[config.mk]
export PLATFORM = asap7
export DESIGN_NAME = nco_sweep_ctrl
export DESIGN_NICKNAME = d
export VERILOG_FILES = /design/src/rtl/nco_pkg.sv /design/src/rtl/nco_dwell_cnt.sv /design/src/rtl/nco_sweep_ctrl.sv
export SDC_FILE = /design/constraint.sdc
export NUM_CORES = 1
export LEC_CHECK = 0
export BUFFER_PORTS_ARGS = -buffer_cell BUFx3_ASAP7_75t_R
export CAP_MARGIN = 20
export CORE_MARGIN = 3
export CORE_UTILIZATION = 55
export CORNER = WC
export DETAILED_ROUTE_END_ITERATION = 12
export PLACE_DENSITY = 0.86
export SLEW_MARGIN = 0
export SYNTH_ARGS = -nofsm -noshare
export SYNTH_HDL_FRONTEND = slang
export SYNTH_SLANG_ARGS = --single-unit
[constraint.sdc]
# times in ps, capacitances in fF
create_clock -name clk -period 1615 [get_ports clk]
set_input_delay 0 -clock clk [delete_from_list [all_inputs] [get_ports clk]]
set_output_delay 0 -clock clk [all_outputs]
set_load 1 [all_outputs]
[src/rtl/nco_pkg.sv]
// Shared definitions for the NCO frequency-sweep controller: default widths,
// full-scale tuning-word constant and the sweep state encoding.
package nco_pkg;

   localparam int FW_DEF = 28;
   localparam int DW_DEF = 16;

   // Tuning word that corresponds to the NCO sample rate (one full phase turn per clock).
   localparam int unsigned NCO_FULL_SCALE = 2**28;

   typedef enum logic [2:0] {
      ST_IDLE  = 3'd0,
      ST_LOAD  = 3'd1,
      ST_DWELL = 3'd2,
      ST_STEP  = 3'd3,
      ST_DONE  = 3'd4
   } nco_state_t;

endpackage

[src/rtl/nco_dwell_cnt.sv]
// Dwell counter: loaded with the hold length minus one, counts down while
// enabled and flags expiry on the last cycle of the hold.
module nco_dwell_cnt
   import nco_pkg::*;
#(
   parameter int DW = DW_DEF
) (
   input  logic          clk,
   input  logic          rst,
   input  logic          load,
   input  logic [DW-1:0] load_val,
   input  logic          en,
   output logic          expire
);

   logic [DW-1:0] cnt;

   // Remaining hold cycles for the current frequency point.
   always_ff @(posedge clk) begin
      if (rst) begin
         cnt <= '0;
      end else if (load) begin
         cnt <= load_val;
      end else if (en && (cnt != '0)) begin
         cnt <= cnt - 1'b1;
      end
   end

   assign expire = en && (cnt == '0);

endmodule

[src/rtl/nco_sweep_ctrl.sv]
// NCO frequency-sweep controller. Accepts a sweep descriptor, steps the
// tuning word from start towards stop (clamped at stop), holding each point
// for dwell+1 cycles, with optional looping and abort.
// Optional feature: define NCO_SWEEP_PHASE_CLR_EN to emit a phase_clr pulse
// alongside the freq_upd of every sweep start (including loop restarts);
// otherwise phase_clr is tied low.
module nco_sweep_ctrl
   import nco_pkg::*;
#(
   parameter int FW = FW_DEF,
   parameter int DW = DW_DEF
) (
   input  logic          clk,
   input  logic          rst,
   input  logic          cfg_valid,
   output logic          cfg_ready,
   input  logic [FW-1:0] cfg_start,
   input  logic [FW-1:0] cfg_stop,
   input  logic [FW-1:0] cfg_step,
   input  logic [DW-1:0] cfg_dwell,
   input  logic          cfg_loop,
   input  logic          abort,
   output logic [FW-1:0] freq,
   output logic          freq_upd,
   output logic          phase_clr,
   output logic          busy,
   output logic          done
);

   nco_state_t    state;
   nco_state_t    state_nxt;

   logic [FW-1:0] start_r;
   logic [FW-1:0] stop_r;
   logic [FW-1:0] step_r;
   logic [DW-1:0] dwell_r;
   logic          loop_r;
   logic          degen_r;

   logic [FW-1:0] freq_nxt;
   logic          upd_nxt;
   logic          cnt_load;
   logic          accept;
   logic          expire;
`ifdef NCO_SWEEP_PHASE_CLR_EN
   logic          load_pt;
`endif

   // Next point: the sum is formed one bit wider so a wrap past full scale
   // is seen as overshoot and clamped to the stop word like any other.
   function automatic logic [FW-1:0] clamp_next(input logic [FW-1:0] cur,
                                                input logic [FW-1:0] stp,
                                                input logic [FW-1:0] lim);
      logic [FW:0] sum;
      sum = {1'b0, cur} + {1'b0, stp};
      if (sum[FW] || (sum[FW-1:0] >= lim)) begin
         clamp_next = lim;
      end else begin
         clamp_next = sum[FW-1:0];
      end
   endfunction

   // Descriptor is only taken while idle; this is a pure function of state.
   assign cfg_ready = (state == ST_IDLE);

   nco_dwell_cnt #(
      .DW(DW)
   ) u_dwell (
      .clk      (clk),
      .rst      (rst),
      .load     (cnt_load),
      .load_val (dwell_r),
      .en       (state == ST_DWELL),
      .expire   (expire)
   );

   // Sweep sequencing: next state, next tuning word and update strobes.
   always_comb begin
      state_nxt = state;
      freq_nxt  = freq;
      upd_nxt   = 1'b0;
      cnt_load  = 1'b0;
      accept    = 1'b0;
`ifdef NCO_SWEEP_PHASE_CLR_EN
      load_pt   = 1'b0;
`endif
      if (abort) begin
         // Abort wins over everything but reset, including a pending handshake.
         state_nxt = ST_IDLE;
      end else begin
         case (state)
            ST_IDLE: begin
               if (cfg_valid) begin
                  accept    = 1'b1;
                  state_nxt = ST_LOAD;
               end
            end
            ST_LOAD: begin
               freq_nxt  = start_r;
               upd_nxt   = 1'b1;
               cnt_load  = 1'b1;
`ifdef NCO_SWEEP_PHASE_CLR_EN
               load_pt   = 1'b1;
`endif
               state_nxt = ST_DWELL;
            end
            ST_DWELL: begin
               if (expire) begin
                  state_nxt = ST_STEP;
               end
            end
            ST_STEP: begin
               // Degenerate descriptors never advance past the start point.
               if (degen_r || (freq == stop_r)) begin
                  state_nxt = loop_r ? ST_LOAD : ST_DONE;
               end else begin
                  freq_nxt  = clamp_next(freq, step_r, stop_r);
                  upd_nxt   = 1'b1;
                  cnt_load  = 1'b1;
                  state_nxt = ST_DWELL;
               end
            end
            ST_DONE: begin
               state_nxt = ST_IDLE;
            end
            default: begin
               state_nxt = ST_IDLE;
            end
         endcase
      end
   end

   // State register.
   always_ff @(posedge clk) begin
      if (rst) begin
         state <= ST_IDLE;
      end else begin
         state <= state_nxt;
      end
   end

   // Descriptor latch; reset discards any sweep in flight.
   always_ff @(posedge clk) begin
      if (rst) begin
         start_r <= '0;
         stop_r  <= '0;
         step_r  <= '0;
         dwell_r <= '0;
         loop_r  <= 1'b0;
         degen_r <= 1'b0;
      end else if (accept) begin
         start_r <= cfg_start;
         stop_r  <= cfg_stop;
         step_r  <= cfg_step;
         dwell_r <= cfg_dwell;
         loop_r  <= cfg_loop;
         degen_r <= (cfg_step == '0) || (cfg_start >= cfg_stop);
      end
   end

   // Registered outputs, aligned with the state they describe.
   always_ff @(posedge clk) begin
      if (rst) begin
         freq     <= '0;
         freq_upd <= 1'b0;
         busy     <= 1'b0;
         done     <= 1'b0;
      end else begin
         freq     <= freq_nxt;
         freq_upd <= upd_nxt;
         busy     <= (state_nxt != ST_IDLE);
         done     <= (state_nxt == ST_DONE);
      end
   end

`ifdef NCO_SWEEP_PHASE_CLR_EN
   // Accumulator clear accompanies the start-point update of every sweep pass.
   always_ff @(posedge clk) begin
      if (rst) begin
         phase_clr <= 1'b0;
      end else begin
         phase_clr <= load_pt;
      end
   end
`else
   assign phase_clr = 1'b0;
`endif

endmodule

[asap7_excerpts/config.mk]
# From asap7/config.mk (excerpt)
# A value set with ?= is a default, which the design's own settings replace.
export DONT_USE_CELLS          = *x1p*_ASAP7* *xp*_ASAP7*
export DONT_USE_CELLS          += SDF* ICG*
export IO_PLACER_H             ?= M4
export IO_PLACER_V             ?= M5
export PLACE_DENSITY ?= 0.60
export MIN_ROUTING_LAYER       ?= M2
export MIN_CLK_ROUTING_LAYER   ?= M4
export MAX_ROUTING_LAYER       ?= M7
[asap7_excerpts/tech.lef]
# From asap7/lef/asap7_tech_1x_201209.lef (excerpt)
LAYER M1
  TYPE ROUTING ;
  DIRECTION VERTICAL ;
  PITCH 0.036 ;
  WIDTH 0.018 ;
END M1
LAYER M2
  TYPE ROUTING ;
  DIRECTION HORIZONTAL ;
  WIDTH 0.018 ;
  PITCH 0.045 0.036 ;
END M2
LAYER M3
  TYPE ROUTING ;
  DIRECTION VERTICAL ;
  PITCH 0.036 ;
  WIDTH 0.018 ;
END M3
LAYER M4
  TYPE ROUTING ;
  DIRECTION HORIZONTAL ;
  PITCH 0.048 ;
  WIDTH 0.024 ;
END M4
LAYER M5
  TYPE ROUTING ;
  DIRECTION VERTICAL ;
  PITCH 0.048 ;
  WIDTH 0.024 ;
END M5
LAYER M6
  TYPE ROUTING ;
  DIRECTION HORIZONTAL ;
  PITCH 0.064 ;
  WIDTH 0.032 ;
END M6
LAYER M7
  TYPE ROUTING ;
  DIRECTION VERTICAL ;
  PITCH 0.064 ;
  WIDTH 0.032 ;
  TYPE ROUTING ;
  DIRECTION VERTICAL ;
END M7
# From asap7/lef/asap7sc7p5t_28_R_1x_220121a.lef (excerpt)
SITE asap7sc7p5t
  CLASS CORE ;
  SIZE 0.054 BY 0.270 ;
END asap7sc7p5t
[asap7_excerpts/setRC.tcl]
# From asap7/setRC.tcl (excerpt)
# kohm/um and fF/um, for estimates until the routed wires are extracted.
set_layer_rc -layer M2 -resistance 4.62311E-02 -capacitance 1.84542E-01
set_layer_rc -layer M3 -resistance 3.63251E-02 -capacitance 1.53955E-01
set_layer_rc -layer M4 -resistance 2.03083E-02 -capacitance 1.89434E-01
set_layer_rc -layer M5 -resistance 1.93005E-02 -capacitance 1.71593E-01
set_layer_rc -layer M6 -resistance 1.18619E-02 -capacitance 1.76146E-01
set_layer_rc -layer M7 -resistance 1.25311E-02 -capacitance 1.47030E-01
set_wire_rc -signal -resistance 3.23151E-02 -capacitance 1.73323E-01
set_wire_rc -clock -resistance 5.13971E-02 -capacitance 1.44549E-01
[asap7_excerpts/cells.lib]
/* Excerpt of the cell library that the flow read, with its values unchanged. It holds, for a
   selection of cell families, the type with the most instances after synthesis (run 1). It also
   covers part of the worst setup path after layout (run 1). Delay tables are given for some arcs of
   that path, cut to the rows and columns near its slews and loads. Of an arc's conditions, only
   those that set its delay on the path are kept. All files have the units and conditions of the
   first. Everything else is left out. */
/* asap7/lib/NLDM/asap7sc7p5t_AO_RVT_SS_nldm_211120.lib.gz */
library (asap7sc7p5t_AO_RVT_SS_nldm_211120) {
  delay_model : table_lookup;
  capacitive_load_unit (1,ff);
  leakage_power_unit : "1pW";
  time_unit : "1ps";
  voltage_unit : "1V";
  nom_temperature : 100;
  nom_voltage : 0.63;
  operating_conditions (PVT_0P63V_100C) {
    process : 1;
    temperature : 100;
    voltage : 0.63;
  }
  lu_table_template (delay_template_7x7_x1) {
    variable_1 : input_net_transition;
    variable_2 : total_output_net_capacitance;
  }
  cell (AO211x2_ASAP7_75t_R) {
    area : 0.23328;
    pin (Y) {
      direction : output;
      function : "(A1 * A2) + (B) + (C)";
      timing () {
        related_pin : "C";
        timing_sense : positive_unate;
        timing_type : combinational;
        when : "(A1 * !A2 * !B)";
        cell_fall (delay_template_7x7_x1) {
          index_1 ("10, 20, 40");
          index_2 ("1.44, 2.88");
          values ( \
            "35.7212, 41.0149", \
            "38.1993, 43.502", \
            "43.6756, 48.9364" \
          );
        }
      }
    }
    pin (A1) {
      direction : input;
      capacitance : 0.843544;
    }
    pin (A2) {
      direction : input;
      capacitance : 0.793978;
    }
    pin (B) {
      direction : input;
      capacitance : 0.768002;
    }
    pin (C) {
      direction : input;
      capacitance : 0.807729;
    }
  }
}
/* asap7/lib/NLDM/asap7sc7p5t_INVBUF_RVT_SS_nldm_220122.lib.gz */
library (asap7sc7p5t_INVBUF_RVT_SS_nldm_211120) {
  cell (BUFx2_ASAP7_75t_R) {
    area : 0.0729;
    leakage_power () {
      value : 1885.9;
    }
    pin (Y) {
      direction : output;
      function : "A";
    }
    pin (A) {
      direction : input;
      capacitance : 0.5065;
    }
  }
  cell (INVx1_ASAP7_75t_R) {
    area : 0.04374;
    leakage_power () {
      value : 707.158;
    }
    pin (Y) {
      direction : output;
      function : "!A";
    }
    pin (A) {
      direction : input;
      capacitance : 0.578766;
    }
  }
}
/* asap7/lib/NLDM/asap7sc7p5t_OA_RVT_SS_nldm_211120.lib.gz */
library (asap7sc7p5t_OA_RVT_SS_nldm_211120) {
  cell (OA211x2_ASAP7_75t_R) {
    area : 0.11664;
    leakage_power () {
      value : 2244.72;
    }
    pin (Y) {
      direction : output;
      function : "(A1 * B * C) + (A2 * B * C)";
    }
    pin (A1) {
      direction : input;
      capacitance : 0.452518;
    }
    pin (A2) {
      direction : input;
      capacitance : 0.481403;
    }
    pin (B) {
      direction : input;
      capacitance : 0.364942;
    }
    pin (C) {
      direction : input;
      capacitance : 0.375156;
    }
  }
}
/* asap7/lib/NLDM/asap7sc7p5t_SEQ_RVT_SS_nldm_220123.lib */
library (asap7sc7p5t_SEQ_RVT_SS_nldm_220123) {
  lu_table_template (delay_template_7x7) {
    variable_1 : input_net_transition;
    variable_2 : total_output_net_capacitance;
  }
  cell (DFFHQNx1_ASAP7_75t_R) {
    area : 0.2916;
    leakage_power () {
      value : 3148.24;
    }
    pin (QN) {
      direction : output;
      function : "IQN";
      timing () {
        related_pin : "CLK";
        timing_sense : non_unate;
        timing_type : rising_edge;
        cell_rise (delay_template_7x7) {
          index_1 ("20, 40");
          index_2 ("1.44, 2.88, 5.76");
          values ( \
            "82.0118, 94.5251, 115.641", \
            "88.81, 101.323, 122.435" \
          );
        }
      }
    }
    pin (CLK) {
      direction : input;
      capacitance : 0.446638;
    }
    pin (D) {
      direction : input;
      capacitance : 0.524726;
    }
    ff (IQN,IQNN) {
      clocked_on : "CLK";
      next_state : "!D";
    }
  }
}
/* asap7/lib/NLDM/asap7sc7p5t_SIMPLE_RVT_SS_nldm_211120.lib.gz */
library (asap7sc7p5t_SIMPLE_RVT_SS_nldm_211120) {
  lu_table_template (delay_template_7x7_x1) {
    variable_1 : input_net_transition;
    variable_2 : total_output_net_capacitance;
  }
  cell (AND3x1_ASAP7_75t_R) {
    area : 0.08748;
    pin (Y) {
      direction : output;
      function : "(A * B * C)";
      timing () {
        related_pin : "B";
        timing_sense : positive_unate;
        timing_type : combinational;
        cell_fall (delay_template_7x7_x1) {
          index_1 ("10, 20");
          index_2 ("1.44, 2.88");
          values ( \
            "27.0457, 34.3671", \
            "30.712, 38.0448" \
          );
        }
      }
    }
    pin (A) {
      direction : input;
      capacitance : 0.548668;
    }
    pin (B) {
      direction : input;
      capacitance : 0.511133;
    }
    pin (C) {
      direction : input;
      capacitance : 0.510343;
    }
  }
  cell (NAND2x1_ASAP7_75t_R) {
    area : 0.08748;
    leakage_power () {
      value : 1019.9;
    }
    pin (Y) {
      direction : output;
      function : "(!A) + (!B)";
    }
    pin (A) {
      direction : input;
      capacitance : 0.924899;
    }
    pin (B) {
      direction : input;
      capacitance : 0.924444;
    }
  }
  cell (NOR2x1_ASAP7_75t_R) {
    area : 0.08748;
    pin (Y) {
      direction : output;
      function : "(!A * !B)";
      timing () {
        related_pin : "A";
        timing_sense : negative_unate;
        timing_type : combinational;
        cell_fall (delay_template_7x7_x1) {
          index_1 ("80, 160, 320");
          index_2 ("0.72, 1.44, 2.88");
          values ( \
            "32.5823, 38.8807, 49.1963", \
            "45.3184, 54.0087, 68.5181", \
            "63.9678, 75.7201, 95.4401" \
          );
        }
      }
    }
    pin (A) {
      direction : input;
      capacitance : 0.940205;
    }
    pin (B) {
      direction : input;
      capacitance : 0.955654;
    }
  }
}
* Use of the excerpt's cells after synthesis (run 1)
Instances and area:
- BUFx2 | count 199, area 14.507 um^2
- NAND2x1 | count 153, area 13.384 um^2
- DFFHQNx1 | count 151, area 44.032 um^2
- OA211x2 | count 126, area 14.697 um^2
- INVx1 | count 100, area 4.374 um^2
- AND3x1 | count 52, area 4.549 um^2
- NOR2x1 | count 52, area 4.549 um^2
- AO211x2 | count 3, area 0.700 um^2
- types not in the excerpt (35) | count 575, area 71.719 um^2
- all cells | count 1411, area 172.511 um^2

* Worst setup path after layout (run 1), arc by arc
Loads are pin plus wire capacitance. Wire resistance can move a delay away from a plain table lookup.
Launch: path type reg2reg, launch clock arrival 127.2 ps
Arcs:
- DFFHQNx1 | arc CLK -> QN, edges rise -> rise, wire delay to the input 0.0 ps, slew at the input 26.5 ps, fanout 6, load capacitance 4.89 fF, cell delay 111.3 ps, arrival at the output 238.5 ps
- NOR2x1 | arc A -> Y, edges rise -> fall, wire delay to the input 0.4 ps, slew at the input 88.6 ps, fanout 1, load capacitance 1.54 fF, cell delay 41.2 ps, arrival at the output 280.1 ps
- FAx1 | arc CI -> CON, edges fall -> rise, wire delay to the input 0.1 ps, slew at the input 40.2 ps, fanout 4, load capacitance 3.50 fF, cell delay 74.2 ps, arrival at the output 354.5 ps
- OAI21x1 | arc B -> Y, edges rise -> fall, wire delay to the input 0.3 ps, slew at the input 129.2 ps, fanout 3, load capacitance 3.05 fF, cell delay 53.7 ps, arrival at the output 408.5 ps
- AO211x2 | arc A1 -> Y, edges fall -> fall, wire delay to the input 0.4 ps, slew at the input 61.1 ps, fanout 2, load capacitance 1.67 fF, cell delay 46.3 ps, arrival at the output 455.2 ps
- AND3x1 | arc B -> Y, edges fall -> fall, wire delay to the input 0.2 ps, slew at the input 19.7 ps, fanout 3, load capacitance 2.55 fF, cell delay 36.1 ps, arrival at the output 491.5 ps
- OA211x2 | arc A2 -> Y, edges fall -> fall, wire delay to the input 0.3 ps, slew at the input 31.5 ps, fanout 2, load capacitance 1.93 fF, cell delay 57.8 ps, arrival at the output 549.6 ps
- OR2x2 | arc A -> Y, edges fall -> fall, wire delay to the input 0.4 ps, slew at the input 27.0 ps, fanout 1, load capacitance 1.27 fF, cell delay 40.4 ps, arrival at the output 590.4 ps
- AO211x2 | arc C -> Y, edges fall -> fall, wire delay to the input 0.2 ps, slew at the input 16.7 ps, fanout 2, load capacitance 1.79 fF, cell delay 38.6 ps, arrival at the output 629.2 ps
- AND2x2 | arc A -> Y, edges fall -> fall, wire delay to the input 0.2 ps, slew at the input 18.9 ps, fanout 2, load capacitance 1.72 fF, cell delay 35.4 ps, arrival at the output 664.7 ps
- OR3x1 | arc C -> Y, edges fall -> fall, wire delay to the input 0.2 ps, slew at the input 16.9 ps, fanout 1, load capacitance 0.67 fF, cell delay 45.3 ps, arrival at the output 710.2 ps
- AO22x1 | arc B2 -> Y, edges fall -> fall, wire delay to the input 0.1 ps, slew at the input 20.2 ps, fanout 2, load capacitance 1.57 fF, cell delay 46.1 ps, arrival at the output 756.3 ps
- AND2x2 | arc A -> Y, edges fall -> fall, wire delay to the input 0.2 ps, slew at the input 26.2 ps, fanout 16, load capacitance 18.61 fF, cell delay 77.8 ps, arrival at the output 834.3 ps
- OR3x1 | arc C -> Y, edges fall -> fall, wire delay to the input 5.3 ps, slew at the input 110.7 ps, fanout 1, load capacitance 0.56 fF, cell delay 57.6 ps, arrival at the output 897.3 ps
- BUFx2 | arc A -> Y, edges fall -> fall, wire delay to the input 0.0 ps, slew at the input 18.9 ps, fanout 31, load capacitance 21.09 fF, cell delay 80.1 ps, arrival at the output 977.4 ps
- AO22x1 | arc A2 -> Y, edges fall -> fall, wire delay to the input 4.5 ps, slew at the input 121.7 ps, fanout 1, load capacitance 0.91 fF, cell delay 60.8 ps, arrival at the output 1042.7 ps
- AOI211x1 | arc A2 -> Y, edges fall -> rise, wire delay to the input 0.1 ps, slew at the input 24.1 ps, fanout 1, load capacitance 0.71 fF, cell delay 23.7 ps, arrival at the output 1066.4 ps
At the end point: arrival time 1066.5 ps, required time 1707.8 ps, slack 641.3 ps

==> results of run 1 <==
-- cell type report --
class / count / area share (%)
tie: 1 / 0.0208
clock buffer: 22 / 2.36
timing repair buffer: 548 / 20.0
sequential: 151 / 21.0
multi-input combinational: 952 / 51.7
inverter: 100 / 2.10
clock inverter: 10 / 1.10
tap: 128 / 1.78
-- kinds of logic after synthesis --
group / after synthesis / share of synthesized area [%]
AO/OA/AOI/OAI: 372 / 27.0
XOR/XNOR: 117 / 10.9
adder cells (fa/ha/maj): 25 / 1.94
buffers and inverters: 307 / 11.5
flip-flops: 151 / 25.5
other: 1 / 0.0254
AND/OR/NAND/NOR: 438 / 23.1
-- flip-flops by register name (all words and copies together), names as in the netlist --
register     count
busy             1
degen_r          1
dwell_r         16
freq            28
freq_upd         1
loop_r           1
start_r         28
state            3
step_r          28
stop_r          28
u_dwell.cnt     16
-- timing repair --
item,CTS,global route
hold buffers,304,101
hold endpoints to repair,131,97
setup buffers,0,0
endpoints found under the setup margin,0,0
resized for setup,0,0
-- per-stage QoR --
step,setup slack (ps),hold slack [ps],power (mW)
6_report,641,6.96,0.288
5_1_grt,618,-0.213,0.295
4_1_cts,650,-77.5,0.281
3_5_place_dp,660,49.0,0.179
3_3_place_gp,678,47.0,0.178
2_1_floorplan,750,15.1,0.172
-- worst max path at each step --
stage | end | cells past startpoint | slack (ps)
floorplan | freq[8]$_SDFFE_PP0P_ | 17 | 750
global placement | freq[7]$_SDFFE_PP0P_ | 16 | 678
detailed placement | freq[7]$_SDFFE_PP0P_ | 16 | 660
CTS | freq[2]$_SDFFE_PP0P_ | 16 | 650
global route | freq[2]$_SDFFE_PP0P_ | 16 | 618
finish | freq[26]$_SDFFE_PP0P_ | 16 | 641
-- tightest hold or removal path, cell delays in order --
cell     delay (ps)
BUFx2            23
BUFx3            27
BUFx2            29
OA211x2          47
BUFx2            30
-- synthesized netlist by cell type (all sizes together) --
| cell type | number | area share, % |
|---|---|---|
| OR2 | 29 | 1.5 |
| OR5 | 8 | 0.54 |
| AO222 | 1 | 0.10 |
| OA211 | 126 | 8.5 |
| DFFHQN | 151 | 26 |
| AO221 | 12 | 1.0 |
| MAJ | 24 | 1.8 |
| NOR2 | 52 | 2.6 |
| OAI21 | 22 | 1.5 |
| FA | 1 | 0.12 |
| AOI22 | 8 | 0.68 |
| XOR2 | 66 | 6.1 |
| AOI221 | 3 | 0.35 |
| AND4 | 28 | 1.7 |
| AND5 | 7 | 0.47 |
| NAND2 | 153 | 7.8 |
| AO32 | 5 | 0.34 |
| NOR3 | 2 | 0.19 |
| AND3 | 52 | 2.6 |
| OAI22 | 9 | 0.76 |
| AO22 | 34 | 2.6 |
| NAND3 | 4 | 0.37 |
| INV | 100 | 2.5 |
| OA222 | 3 | 0.30 |
| AOI211 | 32 | 3.2 |
| XNOR2 | 51 | 4.8 |
| OR4 | 20 | 1.2 |
| TIELO | 1 | 0.025 |
| AOI21 | 15 | 1.0 |
| OR3 | 29 | 1.5 |
| OA21 | 28 | 1.7 |
| AO21 | 56 | 2.8 |
| OA221 | 3 | 0.41 |
| AND2 | 54 | 2.7 |
| OA22 | 6 | 0.51 |
| OA31 | 6 | 0.76 |
| BUF | 207 | 8.9 |
| AO211 | 3 | 0.41 |
-- per-layer routing --
layer	GRT usage, %	up-vias
M1	-	5549
M2	21.0	7992
M3	18.5	1167
M4	3.22	151
M5	3.00	0
M6	0	0
M7	0	-
-- power groups by stage --
stage	clock network [mW]	registers [mW]	logic (mW)
3_5_place_dp	0	0.106	0.0737
4_1_cts	0.0936	0.103	0.0849
3_3_place_gp	0	0.106	0.0729
2_1_floorplan	0	0.102	0.0699
6_report	0.0944	0.103	0.0908
5_1_grt	0.0974	0.104	0.0937
==> out/metrics.yaml, run 1 <==
cells_and_area:
  nFillCells: 1366
  drive_gt1_share_pct: 54.7
  fin_area_um2: 210
  final_common_cell: "BUFx2"
  fin_nets: 1877
  area_growth_pct: 21.8
  fin_util_pct: 68.9
  instances_no_fill: 1912
  diodes: 0
  regArea_um2: 44.0
  multi_input_area_um2: 109
  final_cell_mix: "411 x BUFx2, 153 x NAND2x1, 151 x DFFHQNx1"
floorplanning:
  fp.dieH_um: 23.7
  row_count: 64
  core_um2: 305
  die_area_um2: 562
  start_util_pct: 56.5
  die_x_um: 23.7
  io_pins: 138
setup_path:
  slowest_delay_ps: 111
  cp_top_family: "simple AND/OR/NAND/NOR gates"
  cp-startpoint: "freq[0]$_SDFFE_PP0P_"
  startpoint_type: "register"
  path_buf_inv: 1
  cp.arrival_ps: 1066
  crit_fanout: 31
  reg2reg_to: "freq[26]$_SDFFE_PP0P_"
  crit_path_top_delay_cell: "DFFHQNx1"
  cp_data_required_time_ps: 1708
  crit_path_cell_trace: "NOR2x1, FAx1, OAI21x1, AO211x2, AND3x1, OA211x2, OR2x2, AO211x2, AND2x2, OR3x1, AO22x1, AND2x2, OR3x1, BUFx2, AO22x1, AOI211x1"
  reg2reg_from: "freq[0]$_SDFFE_PP0P_"
  crit_path_end_kind: "register"
  crit_type: "reg -> reg"
  reg2reg_depth: 16
  reg2reg_slack_ps: 641
min_path:
  hp-class: "in -> reg"
  min_from: "cfg_stop[17]"
  min_to: "stop_r[17]$_SDFFE_PP0P_"
  hold_path_depth: 5
routing:
  m4_length_um: 578
  first_pass_iters: 4
  drtIter0Drc: 317
  top_layer_used: "M5"
  wl_m2_um: 1720
  routed_wl_um: 4890
  wl_per_cell_um: 2.56
  dr_wl_m3_um: 2380
  via_per_inst: 7.77
  postRouteAntennaNets: 0
  drc_errors: 0
  num_vias: 14900
sta:
  rsz0062_at_grt: "false"
  skew_ps: 12.1
  setup_tns_ps: 0
  finalCriticalPeriod_ps: 974
  report.final.hold_viol_count: 0
  tightest_slew_ps: 277
  fmax_mhz: 1030
  fin_crit_sh_pct: 60.3
  setup_viol: 0
  relSlewSlack_pct: 13.4
  final_max_slew_viol_count: 0
clock_tree:
  root_buffer: "BUFx4"
  path_clk_slew_ps: 26
  cts_sinks: 151
  insertion_delay_ps: 130
  cts_buffer_depth: 2
  cts_buffers: 17
  htreeDepth: 4
  cts_tree: "built"
power:
  switchingPower_uw: 86.9
  power.leakage_nw: 2730
  clkPwrFrac_pct: 32.7
  p_seq_share_pct: 35.8
  irDropWorstVdd_mv: 0.640
  p_comb_share_pct: 31.5
  p_int_uw: 199
  swShare_pct: 30.1
  pwr_density_cell_nw_per_um2: 1370
placement:
  dpl_cell_area_um2: 173
  gp_congestion: 0.612
  dp_hpwl_um: 3130
  dp.cells: 1475
  io_buffers: 136
global_routing:
  gr-total-overflow: 0
  grt_pass1_vias: 13000
  grtUsageTotal_pct: 9.42
  grt_max_degree: 91
  grt_pass1_wl_um: 6880
flow_run:
  drv_cap: 0
outcome:
  outcome: "finished clean"
synthesis:
  syn_nets: 1517
  synthCells: 1411
  syn-cell-area_um2: 173
  ys_seq_area_share_pct: 25.5
  synthDistinctLibCells: 43
  yosysWarningCount: 1
  synth-seq-cells: 151
  synth.avg_cell_area_um2: 0.122
(Power assumes the default switching activity.)
==> run 2: changes to the inputs <==
--- a/config.mk
+++ b/config.mk
@@ -11,7 +11,7 @@
 export CORE_UTILIZATION = 55
 export CORNER = WC
 export DETAILED_ROUTE_END_ITERATION = 12
-export PLACE_DENSITY = 0.86
+export PLACE_DENSITY = 0.89
 export SLEW_MARGIN = 0
 export SYNTH_ARGS = -nofsm -noshare
 export SYNTH_HDL_FRONTEND = slang
==> constraint.sdc (replaced) <==
# times in ps, capacitances in fF
create_clock -name clk -period 790 [get_ports clk]
set_input_delay 0 -clock clk [delete_from_list [all_inputs] [get_ports clk]]
set_output_delay 0 -clock clk [all_outputs]
set_load 1 [all_outputs]
==> run 2 against run 1 <==
Effect of this change: die area is the same; critical path depth is the same; critical path type unchanged; register-to-register slack lost 720 ps; the flow now finishes with violations (hold timing, setup timing); first-iteration DRC count grew 23%; via count grew 6.8%; clock skew shrank 1.3 ps; count of clock-buffer cells in the layout is the same; non-clock buffer count grew 171.
==> out/metrics.yaml, run 2 (synthesized netlist as in run 1, its figures left out) <==
clock_tree:
  cts_buffer_depth: 2
  insertion_delay_ps: 130
  cts_tree: "built"
  root_buffer: "BUFx4"
  htreeDepth: 4
  cts_sinks: 151
  path_clk_slew_ps: 25
  cts_buffers: 17
placement:
  gp_congestion: 0.626
  dp.cells: 1665
  dp_hpwl_um: 3460
  io_buffers: 136
  dp_slack_ps: -59.5
global_routing:
  gr-total-overflow: 0
  grtUsageTotal_pct: 10.3
  grt_pass1_wl_um: 7470
  grt_max_degree: 85
  grt_pass1_vias: 14100
routing:
  via_per_inst: 7.62
  drc_errors: 0
  num_vias: 15900
  first_pass_iters: 6
  wl_per_cell_um: 2.50
  postRouteAntennaNets: 0
  drtIter0Drc: 389
  routed_wl_um: 5200
power:
  pwr_density_cell_nw_per_um2: 2720
  power.leakage_nw: 3070
  irDropWorstVdd_mv: 1.61
min_path:
  hold_path_depth: 2
  min_to: "freq[24]$_SDFFE_PP0P_"
  min_from: "rst"
  hp-class: "in -> reg"
setup_path:
  crit_path_cell_trace: "NOR2x1, FAx1, OAI21x1, AOI211x1, OR4x1, AO21x1, AND5x1, OR5x1, OR3x1, AO22x1, AO221x1, AO22x2, OR3x1, BUFx6f, AO22x1, AOI211x1"
  crit_fanout: 18
  reg2reg_slack_ps: -81
  reg2reg_to: "freq[10]$_SDFFE_PP0P_"
  slowest_delay_ps: 87
  crit_path_top_delay_cell: "DFFHQNx1"
  crit_type: "reg -> reg"
  startpoint_type: "register"
  reg2reg_depth: 16
  reg2reg_from: "freq[0]$_SDFFE_PP0P_"
  cp.arrival_ps: 965
  cp_data_required_time_ps: 885
  crit_path_end_kind: "register"
sta:
  setup_viol: 28
  fmax_mhz: 1150
  fin_crit_sh_pct: 110
  whs_ps: -41.8
  relSlewSlack_pct: 22.9
  rsz0062_at_grt: "true"
  finalCriticalPeriod_ps: 871
  final_max_slew_viol_count: 0
  skew_ps: 10.7
  report.final.hold_viol_count: 23
  finalWorstSetupSlack_ps: -80.8
  tightest_slew_ps: 247
floorplanning:
  start_util_pct: 56.5
  io_pins: 138
  die_area_um2: 562
  core_um2: 305
  row_count: 64
  die_x_um: 23.7
  fp.dieH_um: 23.7
cells_and_area:
  diodes: 0
  drive_gt1_share_pct: 58.9
  final_common_cell: "BUFx2"
  final_cell_mix: "533 x BUFx2, 170 x BUFx3, 153 x NAND2x1"
  instances_no_fill: 2083
  area_growth_pct: 29.7
  fin_nets: 2048
outcome:
  violations: "hold timing, setup timing"
  outcome: "complete, but fails checks"
flow_run:
  drv_cap: 0
-- run 2: critical path, delay by kind of cell, from the launching register on --
family          cells  cell delay, ps
simple gates        6             321
flops               1              87
buf+inv             1              44
fa+ha+maj           1              52
compound gates      8             327
-- run 2: how the worst max path moves through the flow --
| stage | start | to | slack, ps | cells past startpoint |
|---|---|---|---|---|
| 3_3_place_gp | freq[1]$_SDFFE_PP0P_ | freq[20]$_SDFFE_PP0P_ | -44 | 16 |
| 4_1_cts | freq[0]$_SDFFE_PP0P_ | freq[2]$_SDFFE_PP0P_ | -66 | 17 |
| 2_1_floorplan | freq[0]$_SDFFE_PP0P_ | freq[8]$_SDFFE_PP0P_ | -75 | 17 |
| 3_5_place_dp | freq[0]$_SDFFE_PP0P_ | freq[18]$_SDFFE_PP0P_ | -59 | 16 |
| 5_1_grt | freq[0]$_SDFFE_PP0P_ | freq[10]$_SDFFE_PP0P_ | -97 | 16 |
| 6_report | freq[0]$_SDFFE_PP0P_ | freq[10]$_SDFFE_PP0P_ | -81 | 16 |
-- run 2: metal layers --
metal | GRT usage [%] | wire [um] | vias to the layer above
M2 | 22.1 | 1690 | 8443
M1 | - | - | 5890
M4 | 3.81 | 735 | 148
M7 | 0 | 0 | -
M3 | 21.3 | 2590 | 1387
M5 | 2.63 | 178 | 2
M6 | 0 | 2 | 0
-- run 2: through the flow --
stage                     instance area, um^2  setup TNS (ps)  utilization (%)  power, mW
after global routing                      224           -2391             73.3      0.620
after detailed placement                  189           -1459             61.8      0.384
after floorplan                           173           -1565                -      0.349
after global placement                    189           -1113             61.8      0.381
after CTS                                 220           -1656             72.2      0.597
final                                     224           -1973             73.3      0.609
-- run 2: repair_timing --
item / in CTS / in global routing
hold buffers: 340 / 43
pin swaps: 1 / 0
hold endpoints to repair: 131 / 66
setup buffers: 1 / 2
endpoints found under the setup margin: 28 / 30
resized for setup: 2 / 5
-- run 2: final cells by class --
type	count	area [um^2]
Clock buffer	22	5.00
Clock inverter	10	1.74
Fill cell	1209	81.5
Inverter	100	4.42
Multi-Input combinational cell	952	109
Sequential cell	151	44.0
Tap cell	128	3.73
Tie cell	1	0.0437
Timing Repair Buffer	719	56.0
-- run 2: power breakdown --
group	internal [mW]	switching [mW]	total [mW]
Clock	0.113	0.0814	0.194
Sequential	0.193	0.0143	0.207
Combinational	0.116	0.0883	0.207
Total	0.422	0.184	0.609
==> run 3: changes to the inputs <==
--- a/config.mk
+++ b/config.mk
@@ -12,7 +12,9 @@
 export CORNER = WC
 export DETAILED_ROUTE_END_ITERATION = 12
 export PLACE_DENSITY = 0.89
+export SETUP_SLACK_MARGIN = 50.0
 export SLEW_MARGIN = 0
 export SYNTH_ARGS = -nofsm -noshare
 export SYNTH_HDL_FRONTEND = slang
 export SYNTH_SLANG_ARGS = --single-unit
+export TNS_END_PERCENT = 30
==> run 3 against run 2 <==
Effect of this change: the flow still finishes with violations (hold timing, setup timing); worst setup slack worse by 11 ps; via count is 0.20% higher; clock skew shrank 0.82 ps; die area stayed put; worst hold slack better by 0.64 ps; flip-flop and latch count stayed put; fmax decreased by 1.3%.
==> out/metrics.yaml, run 3 (synthesized netlist as in run 1, its figures left out) <==
setup_path:
  crit_fanout: 19
  slowest_delay_ps: 94
  startpoint_type: "register"
  crit_path_cell_trace: "NOR2x1, FAx1, OAI21x1, AOI211x1, OR4x1, AO21x1, AND5x1, OR5x1, OR3x1, AO22x1, AO221x1, AO22x2, OR3x1, BUFx6f, AO22x1, AOI211x1"
  cp.arrival_ps: 977
  crit_type: "reg -> reg"
  crit_path_top_delay_cell: "DFFHQNx1"
  cp_data_required_time_ps: 885
  crit_path_end_kind: "register"
sta:
  report.final.hold_viol_count: 25
  skew_ps: 9.92
  tightest_slew_ps: 266
  finalWorstSetupSlack_ps: -92.1
  relSlewSlack_pct: 16.8
  fmax_mhz: 1130
  finalCriticalPeriod_ps: 882
  rsz0062_at_grt: "true"
  fin_crit_sh_pct: 112
  setup_viol: 28
  setup_tns_ps: -2354
  whs_ps: -41.2
  final_max_slew_viol_count: 0
routing:
  m4_length_um: 729
  dr_wl_m3_um: 2580
  num_vias: 15900
  drtIter0Drc: 424
  drc_errors: 0
  routed_wl_um: 5270
  wl_m2_um: 1730
  postRouteAntennaNets: 0
  first_pass_iters: 4
  wl_per_cell_um: 2.53
  via_per_inst: 7.65
power:
  irDropWorstVdd_mv: 1.73
  pwr_density_cell_nw_per_um2: 2770
  power.total_uw: 619
  power.leakage_nw: 3070
placement:
  dp.cells: 1669
  dp_hpwl_um: 3380
  gp_congestion: 0.637
  io_buffers: 136
clock_tree:
  root_buffer: "BUFx4"
  cts_buffer_depth: 2
  cts_sinks: 151
  htreeDepth: 4
  cts_tree: "built"
  path_clk_slew_ps: 25
  insertion_delay_ps: 129
  cts_buffers: 17
global_routing:
  grtUsageTotal_pct: 10.5
  grt_pass1_vias: 14400
  grt_pass1_wl_um: 7600
  gr-total-overflow: 0
  grt_max_degree: 75
cells_and_area:
  final_common_cell: "BUFx2"
  instances_no_fill: 2079
  area_growth_pct: 29.7
  diodes: 0
  final_cell_mix: "538 x BUFx2, 163 x BUFx3, 153 x NAND2x1"
  drive_gt1_share_pct: 59.1
  fin_nets: 2046
floorplanning:
  die_x_um: 23.7
  die_area_um2: 562
  start_util_pct: 56.5
  row_count: 64
  fp.dieH_um: 23.7
  core_um2: 305
  io_pins: 138
outcome:
  violations: "hold timing, setup timing"
  outcome: "complete, but fails checks"
flow_run:
  drv_cap: 0
min_path:
  hp-class: "in -> reg"
-- run 3: cell count changes in the layout (fill, tap and decap cells not counted), sizes merged --
cell	delta
CKINVDC	-1
INV	-1
BUF	-2
-- run 3: power breakdown --
| part | leakage, nW | switching [mW] | internal [mW] |
|---|---|---|---|
| clock network | 132 | 0.0784 | 0.124 |
| registers | 405 | 0.0141 | 0.193 |
| logic | 2530 | 0.0892 | 0.117 |
-- run 3: cell type report --
| class | instances | area, um^2 |
|---|---|---|
| Tap cell | 128 | 3.73 |
| Clock inverter | 8 | 1.20 |
| Multi-Input combinational cell | 952 | 109 |
| Sequential cell | 151 | 44.0 |
| Inverter | 100 | 4.42 |
| Tie cell | 1 | 0.0437 |
| Timing Repair Buffer | 717 | 55.8 |
| Clock buffer | 22 | 5.55 |
| Fill cell | 1230 | 81.4 |
-- run 3: path summary, 6_finish.rpt --
kind,from,endpoint,slack [ps],cells past startpoint
hold / removal,rst,freq[24]$_SDFFE_PP0P_,-41,2
setup reg to reg,step_r[0]$_SDFFE_PP0P_,freq[6]$_SDFFE_PP0P_,-92,16
setup / recovery,step_r[0]$_SDFFE_PP0P_,freq[6]$_SDFFE_PP0P_,-92,16
hold reg to reg,dwell_r[0]$_SDFFE_PP0P_,u_dwell.cnt[0]$_SDFFE_PP0P_,104,2
-- run 3: per-stage QoR --
stage	instance area, um^2	utilization [%]	hold WS [ps]	worst slack [ps]
2_1_floorplan	173	-	15.1	-75.2
3_3_place_gp	189	61.8	47.3	-47.2
3_5_place_dp	189	61.8	47.9	-57.7
4_1_cts	220	72.2	-48.8	-63.6
5_1_grt	224	73.3	-48.2	-103
6_report	224	73.3	-41.2	-92.1
-- run 3: repair_timing --
item | CTS | global route
endpoints found under the setup margin | 30 | 40
endpoints found under the hold margin | 131 | 63
hold buffers | 341 | 38
resized for setup | 2 | 20
pin swaps | 2 | 10
setup buffers | 1 | 0
-- run 3: critical path, delay by kind of cell, from the launching register on --
family                   cells  cell delay, ps
AO/OA/AOI/OAI                8             333
adder cells (fa/ha/maj)      1              51
AND/OR/NAND/NOR              6             322
buffers and inverters        1              44
flip-flops                   1              94
-- run 3: routing by layer --
layer | global-route usage [%] | part of all wire [%]
M7 | 0 | 0
M6 | 0 | 0.038
M5 | 3.22 | 4.2
M4 | 3.71 | 14
M3 | 21.6 | 49
M2 | 22.3 | 33
